<file path="config.mk">
export PLATFORM = ihp-sg13g2
export DESIGN_NAME = noc_traffic_endpoint_flat
export DESIGN_NICKNAME = d
export VERILOG_FILES = /design/src/rtl/noc_traffic_pkg.sv /design/src/rtl/noc_traffic_endpoint_if.sv /design/src/rtl/noc_traffic_outreg.sv /design/src/rtl/noc_traffic_endpoint.sv /design/src/flat_wrapper.sv
export SDC_FILE = /design/constraint.sdc
export NUM_CORES = 1
export LEC_CHECK = 0
export ABC_AREA = 0
export ABC_CLOCK_PERIOD_IN_PS = 5300
export BUFFER_PORTS_ARGS = -buffer_cell sg13g2_buf_2
export CAP_MARGIN = 15
export CORE_MARGIN = 30
export CORE_UTILIZATION = 40
export CTS_CLUSTER_SIZE = 7
export DETAILED_ROUTE_END_ITERATION = 10
export PLACE_DENSITY = 0.67
export SYNTH_ARGS = -nofsm -noshare
export SYNTH_HDL_FRONTEND = slang
export SYNTH_SLANG_ARGS = --single-unit
</file>
<file path="constraint.sdc">
create_clock -name clk -period 5.3 [get_ports clk]
set_clock_uncertainty 0.1 [all_clocks]
set_input_delay 0.53 -clock clk [delete_from_list [all_inputs] [get_ports clk]]
set_output_delay 0.53 -clock clk [all_outputs]
set_load 0.02 [all_outputs]
</file>
<file path="src/rtl/noc_traffic_pkg.sv">
// Shared types and flit field layout for the NoC traffic endpoint.
// Flit layout, MSB first: {head, tail, dest, src, payload}.
package noc_traffic_pkg;

   typedef enum logic {IDLE, SEND} state_e;
   typedef enum logic {SINK, BYPASS} mode_e;

   function automatic int dest_w(input int nodes);
      return (nodes > 1) ? $clog2(nodes) : 1;
   endfunction

   function automatic int flit_w(input int dw, input int pw);
      return 2 + 2 * dw + pw;
   endfunction

   function automatic int head_bit(input int dw, input int pw);
      return flit_w(dw, pw) - 1;
   endfunction

   function automatic int tail_bit(input int dw, input int pw);
      return flit_w(dw, pw) - 2;
   endfunction

   function automatic int dest_lsb(input int dw, input int pw);
      return pw + dw;
   endfunction

   function automatic int src_lsb(input int pw);
      return pw;
   endfunction

endpackage

</file>
<file path="src/rtl/noc_traffic_endpoint_if.sv">
// Valid/ready flit channel between the endpoint and its router port.
interface noc_traffic_endpoint_if #(parameter int FLIT_W = 22);
   logic              valid;
   logic              ready;
   logic [FLIT_W-1:0] bits;

   modport master (output valid, output bits, input ready);
   modport slave  (input valid, input bits, output ready);
endinterface

</file>
<file path="src/rtl/noc_traffic_outreg.sv">
// One-entry valid/ready output register shared by generator and loopback.
module noc_traffic_outreg #(parameter int W = 22) (
   input  logic         clk,
   input  logic         reset,
   input  logic         load_i,
   input  logic [W-1:0] load_data_i,
   input  logic         ready_i,
   output logic         valid_o,
   output logic [W-1:0] data_o,
   output logic         empty_o,
   output logic         can_load_o
);
   logic         valid_q;
   logic [W-1:0] data_q;

   always_ff @(posedge clk) begin
      if (reset) begin
         valid_q <= 1'b0;
         data_q  <= '0;
      end else if (load_i) begin
         valid_q <= 1'b1;
         data_q  <= load_data_i;
      end else if (valid_q && ready_i) begin
         valid_q <= 1'b0;
      end
   end

   assign valid_o    = valid_q;
   assign data_o     = data_q;
   assign empty_o    = !valid_q;
   assign can_load_o = !valid_q || ready_i;
endmodule

</file>
<file path="src/rtl/noc_traffic_endpoint.sv">
// Per-node NoC traffic generator / sink / loopback endpoint.
// Optional payload-sequence checker enabled by defining TRAFFIC_CHECK_EN.
module noc_traffic_endpoint import noc_traffic_pkg::*; #(
   parameter int NUM_NODES  = 3,
   parameter int MY_ID      = 0,
   parameter int DEST_SLOTS = 3,
   parameter int PKT_LEN    = 1,
   parameter int PAYLOAD_W  = 16,
   parameter int COUNT_W    = 32,
   localparam int DEST_W    = dest_w(NUM_NODES),
   localparam int FLIT_W    = flit_w(DEST_W, PAYLOAD_W)
) (
   input  logic                         clk,
   input  logic                         reset,
   input  logic                         io_config_valid,
   output logic                         io_config_ready,
   input  logic                         io_config_bits_sequence,
   input  logic [DEST_SLOTS*DEST_W-1:0] io_config_bits_destination,
   input  logic [COUNT_W-1:0]           io_config_bits_count,
   input  logic                         io_bypass,
   noc_traffic_endpoint_if.master       io_out,
   noc_traffic_endpoint_if.slave        io_in,
   output logic [COUNT_W-1:0]           io_count,
   output logic [COUNT_W-1:0]           io_sent,
   output logic [FLIT_W-1:0]            io_dump,
   output logic                         io_busy,
   output logic                         io_error
);
   localparam int HB    = head_bit(DEST_W, PAYLOAD_W);
   localparam int TB    = tail_bit(DEST_W, PAYLOAD_W);
   localparam int DL    = dest_lsb(DEST_W, PAYLOAD_W);
   localparam int SL    = src_lsb(PAYLOAD_W);
   localparam int PTR_W = (DEST_SLOTS > 1) ? $clog2(DEST_SLOTS) : 1;
   localparam int POS_W = (PKT_LEN > 1) ? $clog2(PKT_LEN) : 1;

   state_e                       state_q;
   mode_e                        mode_q, mode_d;
   logic                         seq_mode_q;
   logic [DEST_SLOTS*DEST_W-1:0] slots_q;
   logic [COUNT_W-1:0]           cnt_q, iss_q, sent_q, count_q;
   logic [PAYLOAD_W-1:0]         seqn_q;
   logic [PTR_W-1:0]             ptr_q;
   logic [POS_W-1:0]             pos_q;
   logic [FLIT_W-1:0]            dump_q;

   logic              can_load, out_empty, out_valid;
   logic [FLIT_W-1:0] out_data, load_flit, gen_flit, byp_flit;
   logic              pending, sw, gen_head, gen_tail, gen_load;
   logic              in_ready, in_hs, byp_load, out_hs;

   always_comb begin
      pending  = io_bypass != (mode_q == BYPASS);
      sw       = pending && out_empty && (pos_q == '0);
      mode_d   = sw ? (io_bypass ? BYPASS : SINK) : mode_q;
      gen_head = pos_q == '0;
      gen_tail = (pos_q == POS_W'(PKT_LEN - 1)) ||
                 ((iss_q + COUNT_W'(1)) == cnt_q);
      // A pending mode switch holds off the next packet head so it can land.
      gen_load = (state_q == SEND) && (mode_q == SINK) && can_load &&
                 (iss_q < cnt_q) && !(pending && gen_head);
      in_ready = (mode_q == SINK) || (can_load && !pending);
      in_hs    = io_in.valid && in_ready;
      byp_load = (mode_q == BYPASS) && in_hs;
      out_hs   = out_valid && io_out.ready;
      gen_flit = {gen_head, gen_tail, slots_q[ptr_q*DEST_W +: DEST_W],
                  DEST_W'(MY_ID), seqn_q};
      byp_flit = {io_in.bits[HB], io_in.bits[TB], io_in.bits[SL +: DEST_W],
                  DEST_W'(MY_ID), io_in.bits[PAYLOAD_W-1:0]};
      load_flit = byp_load ? byp_flit : gen_flit;
   end

   noc_traffic_outreg #(.W(FLIT_W)) u_outreg (
      .clk         (clk),
      .reset       (reset),
      .load_i      (gen_load || byp_load),
      .load_data_i (load_flit),
      .ready_i     (io_out.ready),
      .valid_o     (out_valid),
      .data_o      (out_data),
      .empty_o     (out_empty),
      .can_load_o  (can_load)
   );

   always_ff @(posedge clk) begin
      if (reset) begin
         state_q    <= IDLE;
         mode_q     <= SINK;
         seq_mode_q <= 1'b0;
         slots_q    <= '0;
         cnt_q      <= '0;
         iss_q      <= '0;
         sent_q     <= '0;
         count_q    <= '0;
         seqn_q     <= '0;
         ptr_q      <= '0;
         pos_q      <= '0;
         dump_q     <= '0;
      end else begin
         mode_q <= mode_d;
         if ((mode_q == SINK) && in_hs) begin
            count_q <= count_q + COUNT_W'(1);
            dump_q  <= io_in.bits;
         end
         unique case (state_q)
            IDLE: begin
               if (io_config_valid) begin
                  seq_mode_q <= io_config_bits_sequence;
                  slots_q    <= io_config_bits_destination;
                  cnt_q      <= io_config_bits_count;
                  iss_q      <= '0;
                  sent_q     <= '0;
                  seqn_q     <= '0;
                  ptr_q      <= '0;
                  pos_q      <= '0;
                  if (io_config_bits_count != '0) state_q <= SEND;
               end
            end
            SEND: begin
               if (gen_load) begin
                  iss_q  <= iss_q + COUNT_W'(1);
                  seqn_q <= seqn_q + PAYLOAD_W'(1);
                  pos_q  <= gen_tail ? '0 : pos_q + POS_W'(1);
                  if (gen_tail && seq_mode_q)
                     ptr_q <= (ptr_q == PTR_W'(DEST_SLOTS - 1)) ?
                              '0 : ptr_q + PTR_W'(1);
               end
               if (out_hs && (mode_q == SINK)) begin
                  sent_q <= sent_q + COUNT_W'(1);
                  if ((sent_q + COUNT_W'(1)) == cnt_q) state_q <= IDLE;
               end
            end
            default: state_q <= IDLE;
         endcase
      end
   end

   assign io_config_ready = !reset && (state_q == IDLE);
   assign io_out.valid    = out_valid;
   assign io_out.bits     = out_data;
   assign io_in.ready     = in_ready;
   assign io_count        = count_q;
   assign io_sent         = sent_q;
   assign io_dump         = dump_q;
   assign io_busy         = state_q == SEND;

`ifdef TRAFFIC_CHECK_EN
   logic [PAYLOAD_W-1:0] exp_q [NUM_NODES];
   logic                 err_q;
   logic [DEST_W-1:0]    in_src;
   logic [PAYLOAD_W-1:0] in_pay;
   logic                 chk;

   assign in_src = io_in.bits[SL +: DEST_W];
   assign in_pay = io_in.bits[PAYLOAD_W-1:0];
   // Pure tail flits of multi-flit packets are not sequence-checked.
   assign chk = (mode_q == SINK) && in_hs &&
                (io_in.bits[HB] || !io_in.bits[TB]) &&
                (int'(in_src) < NUM_NODES);

   always_ff @(posedge clk) begin
      if (reset) begin
         for (int i = 0; i < NUM_NODES; i++) exp_q[i] <= '0;
         err_q <= 1'b0;
      end else if (chk) begin
         if (in_pay != exp_q[in_src]) err_q <= 1'b1;
         exp_q[in_src] <= in_pay + PAYLOAD_W'(1);
      end
   end

   assign io_error = err_q;
`else
   assign io_error = 1'b0;
`endif
endmodule

</file>
<file path="src/flat_wrapper.sv">
// flat-port wrapper written by rule: the top's interface ports become plain ports
module noc_traffic_endpoint_flat import noc_traffic_pkg::*;
#(
   parameter int NUM_NODES  = 3,
   parameter int MY_ID      = 0,
   parameter int DEST_SLOTS = 3,
   parameter int PKT_LEN    = 1,
   parameter int PAYLOAD_W  = 16,
   parameter int COUNT_W    = 32,
   localparam int DEST_W    = dest_w(NUM_NODES),
   localparam int FLIT_W    = flit_w(DEST_W, PAYLOAD_W)
)
  (clk, reset, io_config_valid, io_config_ready, io_config_bits_sequence, io_config_bits_destination, io_config_bits_count, io_bypass, io_count, io_sent, io_dump, io_busy, io_error, io_out_valid, io_out_bits, io_out_ready, io_in_valid, io_in_bits, io_in_ready);
  noc_traffic_endpoint_if #(.FLIT_W((22))) io_out_i ();
  noc_traffic_endpoint_if #(.FLIT_W((22))) io_in_i ();
  input  logic clk;
  input  logic reset;
  input  logic io_config_valid;
  output logic io_config_ready;
  input  logic io_config_bits_sequence;
  input  logic [DEST_SLOTS*DEST_W-1:0] io_config_bits_destination;
  input  logic [COUNT_W-1:0] io_config_bits_count;
  input  logic io_bypass;
  output logic [COUNT_W-1:0] io_count;
  output logic [COUNT_W-1:0] io_sent;
  output logic [FLIT_W-1:0] io_dump;
  output logic io_busy;
  output logic io_error;
  output wire logic [$bits(io_out_i.valid)-1:0] io_out_valid;
  output wire logic [$bits(io_out_i.bits)-1:0] io_out_bits;
  input wire logic [$bits(io_out_i.ready)-1:0] io_out_ready;
  input wire logic [$bits(io_in_i.valid)-1:0] io_in_valid;
  input wire logic [$bits(io_in_i.bits)-1:0] io_in_bits;
  output wire logic [$bits(io_in_i.ready)-1:0] io_in_ready;
  assign io_out_valid = io_out_i.valid;
  assign io_out_bits = io_out_i.bits;
  assign io_out_i.ready = io_out_ready;
  assign io_in_i.valid = io_in_valid;
  assign io_in_i.bits = io_in_bits;
  assign io_in_ready = io_in_i.ready;
  noc_traffic_endpoint #(.NUM_NODES(NUM_NODES), .MY_ID(MY_ID), .DEST_SLOTS(DEST_SLOTS), .PKT_LEN(PKT_LEN), .PAYLOAD_W(PAYLOAD_W), .COUNT_W(COUNT_W)) u_core (.clk(clk), .reset(reset), .io_config_valid(io_config_valid), .io_config_ready(io_config_ready), .io_config_bits_sequence(io_config_bits_sequence), .io_config_bits_destination(io_config_bits_destination), .io_config_bits_count(io_config_bits_count), .io_bypass(io_bypass), .io_out(io_out_i), .io_in(io_in_i), .io_count(io_count), .io_sent(io_sent), .io_dump(io_dump), .io_busy(io_busy), .io_error(io_error));
endmodule
</file>
==> flow_metrics.py, run 1 <==
metrics = {
    "detailed_routing": {
        "wire_per_inst_um": 26.4,
        "drtIter0Drc": 518,
        "via_per_inst": 5.85,
        "route.metal3.wl_mm": 23.6,
        "postRouteAntennaNets": 0,
        "num_vias": 10800,
        "drc": 0,
        "drt_pass1_iterations": 4,
        "wirelength_metal2_mm": 23.9,
        "wl_metal4_mm": 1.14,
        "wl_mm": 48.6,
    },
    "setup_path": {
        "crit_family": "simple AND/OR/NAND/NOR gates",
        "path_cells": "xnor2_1 > and4_1 > nand4_1 > nor3_2 > buf_1 > nor4_1 > a221oi_1 > buf_1 > buf_1 > or4_1 > a21oi_1",
        "crit_cells": 11,
        "worstSetupEndpointType": "flop",
        "critPathLaunchType": "flop",
        "cpMostUsedCell": "buf_1",
        "slowest_delay_ns": 0.41,
        "path_max_fanout": 8,
        "worstRegToRegCells": 11,
        "cp_data_arrival_time_ns": 2.79,
        "critical_path_class": "flop to flop",
        "cp_num_buf_inv": 3,
        "rrSetupSlack_ns": 2.66,
        "crit_required_ns": 5.45,
        "cp_slowest_cell": "a221oi_1",
    },
    "sta": {
        "setup_viol": 0,
        "drv_fanout": 1,
        "layout_setup_ws_ns": 2.66,
        "fin_hold_ws_ns": 0.198,
        "rsz0062_at_grt": "no",
        "fmaxAchievable_mhz": 379,
        "min_period_over_period_pct": 49.8,
        "final-max-slew-violation-count": 0,
        "setup_tns_ns": 0,
        "max_slew_margin_pct": 81.1,
        "tightest_slew_ns": 0.474,
        "hold_viol": 0,
        "period_minus_slack_ns": 2.64,
    },
    "layout": {
        "num_antenna_cells": 0,
        "nNetsFinal": 1903,
        "area_growth_pct": 17.2,
        "drive_gt1_share_pct": 13.1,
        "layout_common_cells": "dfrbpq_1, tiehi, buf_2",
        "stdcell_count": 1840,
        "nFillCells": 3250,
    },
    "placed_design": {
        "pre_cts_ws_ns": 2.68,
        "place.gp.congestion": 0.551,
        "place_hpwl_mm": 39.0,
        "port_buffers": 176,
        "dp.cells": 1785,
    },
    "outcome": {
        "status": "finished with violations",
        "violations": "max-fanout violations",
    },
    "global_routing": {
        "grt_pass1_wl_mm": 74.0,
        "track_usage_pct": 7.28,
        "grt_pass1_vias": 10900,
        "grt_max_degree": 17,
        "antenna_found_initial": 0,
        "grt-ovfl-total": 0,
    },
    "yosys": {
        "synth_cell_types": 38,
        "synth.ff_latch_count": 198,
        "synthFlopType": "dfrbpq_1",
        "ys_warn_count": 1,
        "synthCells": 1453,
        "yosysTopAreaCell": "dfrbpq_1",
        "yosysSeqAreaShare_pct": 44.2,
        "syn_avg_cell_area_um2": 15.1,
        "syn_area_um2": 21900,
        "synth.area.top_cells": "dfrbpq_1, nand2_1, a21oi_1",
        "synth_top_area_share_pct": 44.2,
    },
    "power": {
        "seq_power_share_pct": 56.3,
        "power_density_nw_per_um2": 145,
        "ir_worst_vdd_uv": 2870,
        "p_leak_nw": 1870,
        "power_switching_w": 0.000661,
        "swShare_pct": 17.8,
        "p_comb_share_pct": 6.4,
        "cell_internal_pwr_w": 0.00305,
        "p_clk_share_pct": 37.3,
    },
    "clock_tree": {
        "clock_latency_ns": 0.38,
        "holdBufCountCts": 0,
        "clkTransAtPathRegs_ns": 0.03,
        "ctsRootBufferMaster": "buf_8",
        "cts_resized": 0,
        "clkSinkCount": 198,
        "cts_setup_buffers": 0,
        "numCtsBuffers": 49,
        "cts_tree": "done",
        "h-tree-depth": 5,
        "cts_buffer_depth": 3,
    },
    "floorplanning": {
        "initial_utilization_pct": 40.7,
        "die_h_um": 294,
        "core_area_um2": 53900,
        "nWellTaps": 0,
        "rows": 61,
        "boundaryPins": 180,
        "dieArea_um2": 86500,
        "fp.dieW_um": 294,
    },
    "worst_hold_path": {
        "holdCritPathClass": "flop to flop",
        "whs_path_depth": 2,
    },
    "job": {
        "cap_violations": 0,
    },
}
==> flip-flops by register name (all words and copies together) (netlist names), 6 cells and up <==
register / cells
u_core.seqn_q: 16
u_core.slots_q: 6
u_core.io_sent: 32
u_core.u_outreg.data_o: 20
u_core.iss_q: 32
u_core.io_count: 32
u_core.io_dump: 22
u_core.cnt_q: 32
==> final cells by class <==
type / instances / area, um2 / area share, %
multi-input combinational: 1035 / 10300 / 40.0
sequential: 198 / 9700 / 37.7
timing repair buffer: 280 / 2350 / 9.15
clock buffer: 49 / 1500 / 5.85
tie: 201 / 1460 / 5.68
inverter: 71 / 386 / 1.50
clock inverter: 6 / 32.7 / 0.127
==> worst min-delay path, cell delays in order (launching register included) <==
cell,delay [ns]
dfrbpq_1,0.17
nand2_1,0.04
a21oi_1,0.05
==> stage by stage <==
| step | power, W | util (%) | cell area (um2) |
|---|---|---|---|
| after floorplan | 0.00227 | - | 23400 |
| after global placement | 0.00234 | 44.8 | 24200 |
| final | 0.00372 | 47.7 | 25700 |
| after detailed placement | 0.00235 | 44.8 | 24200 |
| after CTS | 0.00374 | 47.7 | 25700 |
| after global routing | 0.00383 | 47.7 | 25700 |
==> final timing paths <==
kind | startpoint | endpoint
setup / recovery | u_core.cnt_q[31]$_SDFFE_PP0P_ | u_core.seqn_q[12]$_SDFFE_PP0P_
hold / removal | u_core.io_dump[18]$_SDFFE_PP0P_ | u_core.io_dump[18]$_SDFFE_PP0P_
setup reg to reg | u_core.cnt_q[31]$_SDFFE_PP0P_ | u_core.seqn_q[12]$_SDFFE_PP0P_
hold reg to reg | u_core.io_dump[18]$_SDFFE_PP0P_ | u_core.io_dump[18]$_SDFFE_PP0P_
==> routing by layer <==
metal	vias to the layer above	share of wire (%)	track usage, %
Metal3	204	49	12.8
Metal4	2	2.3	0.00496
Metal2	4870	49	16.7
Metal1	5691	-	-
Metal5	-	0.039	0
==> Yosys cell counts, types with 22 or more instances <==
cell,instances
dfrbpq_1,198
nand2_1,174
a21oi_1,136
nor2_1,130
buf_1,86
o21ai_1,85
inv_1,71
a221oi_1,46
nor3_1,46
xnor2_1,46
nand2b_1,45
nand4_1,44
nand3_1,37
xor2_1,29
nor2b_1,25
nor4_1,25
nand3b_1,23
or3_1,23
and2_1,22
buf_2,22
buf_4,22
==> kinds of logic (layout without fill, tap and decap cells) <==
logic type | after synthesis | in the layout | share of synthesized area (%)
other cells | 2 | 201 | 0.0662
compound gates | 294 | 294 | 13.6
flops | 198 | 198 | 44.2
buf+inv | 218 | 406 | 8.90
mux | 17 | 17 | 1.41
xor+xnor | 75 | 75 | 4.96
simple gates | 649 | 649 | 26.8
==> power by group through the flow <==
stage / sequential (W) / clock, W / combinational [W]
after global placement: 0.00211 / 0 / 0.000233
after detailed placement: 0.00211 / 0 / 0.000235
after global routing: 0.00210 / 0.00147 / 0.000266
final: 0.00209 / 0.00138 / 0.000238
after floorplan: 0.00211 / 0 / 0.000162
after CTS: 0.00209 / 0.00141 / 0.000236
(Power assumes the default switching activity.)
==> inputs of run 2 (changes only) <==
--- a/config.mk
+++ b/config.mk
@@ -5,15 +5,15 @@
 export SDC_FILE = /design/constraint.sdc
 export NUM_CORES = 1
 export LEC_CHECK = 0
-export ABC_AREA = 0
-export ABC_CLOCK_PERIOD_IN_PS = 5300
+export ABC_AREA = 1
+export ABC_CLOCK_PERIOD_IN_PS = 2700
 export BUFFER_PORTS_ARGS = -buffer_cell sg13g2_buf_2
 export CAP_MARGIN = 15
 export CORE_MARGIN = 30
 export CORE_UTILIZATION = 40
 export CTS_CLUSTER_SIZE = 7
 export DETAILED_ROUTE_END_ITERATION = 10
-export PLACE_DENSITY = 0.67
+export PLACE_DENSITY = 0.69
 export SYNTH_ARGS = -nofsm -noshare
 export SYNTH_HDL_FRONTEND = slang
 export SYNTH_SLANG_ARGS = --single-unit
==> constraint.sdc (replaced) <==
create_clock -name clk -period 2.7 [get_ports clk]
set_clock_uncertainty 0.1 [all_clocks]
set_input_delay 0.27 -clock clk [delete_from_list [all_inputs] [get_ports clk]]
set_output_delay 0.27 -clock clk [all_outputs]
set_load 0.02 [all_outputs]
==> flow_metrics.py, run 2 <==
metrics = {
    "setup_path": {
        "timing.rr.start": "u_core.io_sent[1]$_SDFFE_PP0P_",
        "cp_data_arrival_time_ns": 2.86,
        "worstRegToRegCells": 20,
        "critPathLaunchType": "flop",
        "crit_required_ns": 2.84,
        "path_max_fanout": 4,
        "rrSetupSlack_ns": -0.02,
        "critical_path_class": "flop to flop",
        "worstSetupEndpointType": "flop",
        "r2r-end": "u_core.io_busy$_SDFF_PP0_",
    },
    "placed_design": {
        "place.gp.congestion": 0.568,
        "port_buffers": 176,
        "place_hpwl_mm": 34.8,
        "pre_cts_ws_ns": -0.0561,
    },
    "sta": {
        "setup_tns_ns": -0.0187,
        "hold_viol": 0,
        "period_minus_slack_ns": 2.72,
        "drv_fanout": 1,
        "tightest_slew_ns": 0.421,
        "fin_hold_ws_ns": 0.0283,
        "rsz0062_at_grt": "yes",
        "layout_setup_ws_ns": -0.0187,
        "setup_viol": 1,
        "max_slew_margin_pct": 83.2,
        "fmaxAchievable_mhz": 368,
        "final-max-slew-violation-count": 0,
        "min_period_over_period_pct": 101,
    },
    "layout": {
        "final_common_cell": "tiehi",
        "nFillCells": 2641,
        "nNetsFinal": 1891,
        "drive_gt1_share_pct": 17.6,
        "final_util_pct": 53.1,
        "num_antenna_cells": 0,
        "layout_common_cells": "tiehi, dfrbpq_1, inv_1",
        "area_growth_pct": 31.9,
    },
    "floorplanning": {
        "initial_utilization_pct": 40.2,
        "nWellTaps": 0,
        "rows": 57,
        "fp.dieW_um": 276,
        "boundaryPins": 180,
        "die_h_um": 276,
        "core_area_um2": 46400,
        "dieArea_um2": 76200,
    },
    "yosys": {
        "syn_avg_cell_area_um2": 14.7,
        "ys_top_cells_by_count": "dfrbpq_1, inv_1, nor2_1",
        "synth_top_area_share_pct": 51.9,
        "synth.ff_latch_count": 198,
        "synthCells": 1273,
        "ys_warn_count": 1,
        "yosysSeqAreaShare_pct": 51.9,
        "synth_cell_types": 30,
        "synthFlopType": "dfrbpq_1",
        "synth.area.top_cells": "dfrbpq_1, nor2_1, o21ai_1",
        "syn_area_um2": 18700,
        "yosysTopAreaCell": "dfrbpq_1",
        "yosysMostFrequentCell": "dfrbpq_1",
    },
    "clock_tree": {
        "ctsRootBufferMaster": "buf_8",
        "clkSinkCount": 198,
        "h-tree-depth": 5,
        "clock_latency_ns": 0.37,
        "cts_buffer_depth": 3,
        "clkTransAtPathRegs_ns": 0.03,
        "numCtsBuffers": 49,
        "cts_tree": "done",
    },
    "detailed_routing": {
        "drt_pass1_iterations": 4,
        "drtIter0Drc": 495,
        "wl_metal4_um": 796,
        "route.metal3.wl_mm": 20.5,
        "drc": 0,
        "wl_mm": 43.5,
        "num_vias": 9671,
        "wirelength_metal2_mm": 22.1,
        "wire_per_inst_um": 23.8,
        "via_per_inst": 5.29,
        "postRouteAntennaNets": 0,
    },
    "worst_hold_path": {
        "min_to": "u_core.cnt_q[31]$_SDFFE_PP0P_",
        "min-delay-start": "io_config_bits_count[31]",
        "whs_path_depth": 3,
        "holdCritPathClass": "input pin to flop",
    },
    "power": {
        "p_leak_nw": 1490,
        "power_density_nw_per_um2": 297,
        "ir_worst_vdd_uv": 7640,
    },
    "global_routing": {
        "grt_max_degree": 17,
        "antenna_found_initial": 0,
        "grt_pass1_wl_mm": 65.6,
        "grt-ovfl-total": 0,
        "track_usage_pct": 7.32,
        "grt_pass1_vias": 9771,
    },
    "outcome": {
        "violations": "max-fanout violations, negative setup slack",
        "status": "finished with violations",
    },
    "job": {
        "cap_violations": 0,
    },
}
[run 2: cell types whose count changed in the layout (fill, tap and decap cells not counted), sizes merged, moves of 31 or more]
cell         change
a21oi           -39
a221oi          -46
buf             +48
dlygate4sd3     +32
inv            +117
nand2           -31
nand2b          -39
nor2            +40
nor3            +48
[run 2: final cells by class]
type                       count  area (um2)  share of cell area (%)
tie                          201        1460                    5.92
timing repair buffer         359        3240                    13.1
inverter                     188        1040                    4.23
multi-input combinational    827        7650                    31.0
sequential                   198        9710                    39.4
clock buffer                  50        1510                    6.13
clock inverter                 6        32.7                   0.133
[run 2: per-stage QoR]
stage / power (W) / std cells / cell area (um2)
floorplan: 0.00443 / 1472 / 20200
global placement: 0.00460 / 1722 / 22200
detailed placement: 0.00461 / 1722 / 22200
CTS: 0.00734 / 1811 / 24300
global route: 0.00753 / 1829 / 24600
finish: 0.00731 / 1829 / 24600
[run 2: how the worst max path moves through the flow]
stage / to / startpoint / cells past startpoint / slack [ns]
2_1_floorplan: u_core.io_busy$_SDFF_PP0_ / u_core.io_sent[0]$_SDFFE_PP0P_ / 21 / -0.17
3_3_place_gp: u_core.io_count[31]$_SDFFE_PP0P_ / io_in_valid / 36 / 0.01
3_5_place_dp: u_core.io_count[31]$_SDFFE_PP0P_ / io_in_valid / 36 / -0.06
4_1_cts: u_core.io_busy$_SDFF_PP0_ / u_core.io_sent[1]$_SDFFE_PP0P_ / 21 / -0.008
5_1_grt: u_core.io_busy$_SDFF_PP0_ / u_core.io_sent[0]$_SDFFE_PP0P_ / 25 / -0.26
6_report: u_core.io_busy$_SDFF_PP0_ / u_core.io_sent[1]$_SDFFE_PP0P_ / 20 / -0.02
[run 2: logic make-up (layout without fill, tap and decap cells)]
kind of cell           count (synthesis)  in the layout  synth area share (%)
buffers and inverters                246            603                  8.05
AND/OR/NAND/NOR                      536            536                  24.2
AO/OA/AOI/OAI                        253            253                  12.7
other                                  2            201                0.0777
XOR/XNOR                              38             38                  2.95
flip-flops                           198            198                  51.9
[run 2: power breakdown]
part	internal, W	switching (W)
Clock	0.00177	0.000924
Sequential	0.00410	0.0000452
Combinational	0.000170	0.000301
[run 2: what timing repair did]
item,CTS,global route
hold buffers,32,0
gates resized for setup,2,40
setup endpoints to repair,2,22
endpoints found under the hold margin,34,0
setup buffers,1,18
pin swaps,2,23
[run 2: layer usage]
layer   vias up  track usage, %  part of all wire [%]
Metal1     5236               -                     -
Metal2     4273            17.1                    51
Metal3      162            12.6                    47
Metal4        0               0                   1.8
Metal5        -               0                     0
[run 2: worst max-delay path, cell delays in order, from the launching register on]
cell      delay [ns]
dfrbpq_2        0.19
nand2_2         0.06
nor3_2          0.12
nand4_1         0.15
nor3_2          0.12
nand4_1         0.16
nor3_2          0.16
nand4_1         0.17
nor3_2          0.14
nand4_1         0.17
nor3_2          0.12
nand3_1         0.15
nor3_2          0.18
xor2_1          0.18
nor2_1          0.07
nor2_1          0.08
nand2_2         0.07
nor2_2          0.07
nand2_2         0.05
nand2_2         0.04
a21oi_2         0.05
==> inputs of run 3 (changes only) <==
--- a/config.mk
+++ b/config.mk
@@ -13,7 +13,8 @@
 export CORE_UTILIZATION = 40
 export CTS_CLUSTER_SIZE = 7
 export DETAILED_ROUTE_END_ITERATION = 10
-export PLACE_DENSITY = 0.69
+export PLACE_DENSITY = 0.68
 export SYNTH_ARGS = -nofsm -noshare
 export SYNTH_HDL_FRONTEND = slang
+export SYNTH_HIERARCHICAL = 1
 export SYNTH_SLANG_ARGS = --single-unit
==> flow_metrics.py, run 3 <==
metrics = {
    "yosys": {
        "synth.ff_latch_count": 200,
        "yosysTopAreaCell": "dfrbpq_1",
        "synth_top_area_share_pct": 49.5,
        "yosysMostFrequentCell": "inv_1",
        "synth.area.top_cells": "dfrbpq_1, nor2_1, inv_1",
        "yosysSeqAreaShare_pct": 49.5,
        "syn_avg_cell_area_um2": 14.4,
        "syn_area_um2": 19800,
        "synthFlopType": "dfrbpq_1",
        "ys_warn_count": 5,
        "synthCells": 1372,
        "synth_cell_types": 33,
        "ys_top_cells_by_count": "inv_1, dfrbpq_1, nor2_1",
    },
    "clock_tree": {
        "clkSinkCount": 200,
        "cts_buffer_depth": 3,
        "numCtsBuffers": 49,
        "clkTransAtPathRegs_ns": 0.03,
        "ctsRootBufferMaster": "buf_8",
        "clock_latency_ns": 0.37,
        "h-tree-depth": 5,
        "cts_tree": "done",
    },
    "detailed_routing": {
        "wl_mm": 45.4,
        "postRouteAntennaNets": 0,
        "via_per_inst": 5.31,
        "drt_pass1_iterations": 4,
        "num_vias": 10300,
        "wire_per_inst_um": 23.4,
        "drc": 0,
        "drtIter0Drc": 455,
    },
    "floorplanning": {
        "nWellTaps": 0,
        "dieArea_um2": 79700,
        "die_h_um": 282,
        "rows": 58,
        "fp.dieW_um": 282,
        "initial_utilization_pct": 40.7,
        "boundaryPins": 180,
        "core_area_um2": 48600,
    },
    "sta": {
        "period_minus_slack_ns": 2.68,
        "final-max-slew-violation-count": 0,
        "setup_viol": 0,
        "rsz0062_at_grt": "yes",
        "tightest_slew_ns": 0.410,
        "layout_setup_ws_ns": 0.0239,
        "min_period_over_period_pct": 99.1,
        "drv_fanout": 1,
        "hold_viol": 0,
        "fmaxAchievable_mhz": 374,
        "max_slew_margin_pct": 83.7,
    },
    "setup_path": {
        "path_max_fanout": 3,
        "worstSetupEndpointType": "flop",
        "critPathLaunchType": "flop",
        "cp_data_arrival_time_ns": 2.83,
        "crit_required_ns": 2.85,
        "critical_path_class": "flop to flop",
    },
    "layout": {
        "nNetsFinal": 2000,
        "layout_common_cells": "inv_1, tiehi, dfrbpq_1",
        "area_growth_pct": 29.9,
        "num_antenna_cells": 0,
        "final_common_cell": "inv_1",
        "drive_gt1_share_pct": 17.8,
    },
    "power": {
        "totalPowerFinal_w": 0.00740,
        "ir_worst_vdd_uv": 5790,
        "power_density_nw_per_um2": 288,
        "p_leak_nw": 1570,
    },
    "global_routing": {
        "grt-ovfl-total": 0,
        "track_usage_pct": 7.37,
        "antenna_found_initial": 0,
        "grt_pass1_vias": 10200,
        "grt_max_degree": 17,
        "grt_pass1_wl_mm": 69.2,
    },
    "worst_hold_path": {
        "holdCritPathClass": "input pin to flop",
    },
    "placed_design": {
        "port_buffers": 178,
        "place.gp.congestion": 0.566,
        "place_hpwl_mm": 36.2,
        "pre_cts_ws_ns": -0.0475,
    },
    "outcome": {
        "violations": "max-fanout violations",
        "status": "finished with violations",
    },
    "job": {
        "cap_violations": 0,
    },
}
-- run 3: changes by cell type after synthesis, sizes merged, moves of 3 or more --
cell and delta:
nor4 -4, a22oi -4, nor2b -3, o21ai -12, nand3 +9, a21oi +6, nor2 +36, nor3 +10
a221oi +11, inv +23, xor2 -8, nand3b +4, nand2 +29
-- run 3: critical path, cell delays in order, from the launching register on --
cell,delay [ns]
dfrbpq_1,0.20
inv_1,0.07
nor3_2,0.13
nand4_1,0.17
nor3_2,0.12
nand4_1,0.11
buf_2,0.12
nor3_2,0.09
nand4_1,0.16
nor3_2,0.12
nand3_1,0.14
nor3_2,0.14
nand4_1,0.18
nor3_2,0.13
buf_2,0.11
nand3_1,0.09
nand3_1,0.06
nand2_1,0.05
nor2_1,0.06
nand3_1,0.09
nand2_1,0.05
a21oi_1,0.05
-- run 3: final cells by class --
class | instances | area [um2]
Sequential cell | 200 | 9810
Clock buffer | 49 | 1500
Multi-Input combinational cell | 898 | 8320
Fill cell | 2782 | 22900
Timing Repair Buffer | 370 | 3360
Inverter | 211 | 1160
Tie cell | 203 | 1470
Clock inverter | 8 | 43.5
-- run 3: what timing repair did --
action                     in CTS  in global routing
cloned                          0                  0
setup endpoints to repair       3                 38
pin swaps                       2                 16
setup buffers                   2                 35
hold endpoints to repair       37                  0
hold buffers                   37                  0
resized for setup               3                 23
-- run 3: per-layer routing --
metal   wire [um]  up-vias  global-route usage (%)
Metal3      21200      222                    12.5
Metal4       1210        0                       0
Metal5          0        -                       0
Metal2      23000     4535                    17.4
Metal1          -     5548                       -
-- run 3: logic make-up (layout without fill, tap and decap cells) --
family | Yosys count | after routing | synth area share, %
flops | 200 | 200 | 49.5
other cells | 3 | 203 | 0.110
simple gates | 616 | 616 | 27.4
compound gates | 254 | 254 | 12.3
buf+inv | 271 | 638 | 8.62
xor+xnor | 28 | 28 | 2.06
-- run 3: stage by stage --
stage,area [um2],utilization [%],TNS [ns],hold slack [ns],std cells
finish,25700,52.8,0,0.0244,1939
global route,25700,52.8,-0.727,0.00710,1939
CTS,25300,52.1,0,0.00420,1904
detailed placement,23200,47.7,-0.0699,0.182,1808
global placement,23200,47.7,0,0.176,1808
floorplan,21200,-,0,0.162,1572
-- run 3: final timing paths --
path	start	end	slack [ns]	depth (start not counted)
max	u_core/io_sent[2]$_SDFFE_PP0P_	u_core/io_busy$_SDFF_PP0_	0.02	21
min	io_config_bits_destination[0]	u_core/slots_q[0]$_SDFFE_PP0P_	0.02	3
max reg2reg	u_core/io_sent[2]$_SDFFE_PP0P_	u_core/io_busy$_SDFF_PP0_	0.02	21
min reg2reg	u_core/slots_q[2]$_SDFFE_PP0P_	u_core/slots_q[2]$_SDFFE_PP0P_	0.19	2
-- run 3: report_power, final --
group / total, W / switching [W] / internal (W)
clock network: 0.00269 / 0.000920 / 0.00177
logic: 0.000521 / 0.000333 / 0.000187
registers: 0.00419 / 0.0000464 / 0.00414
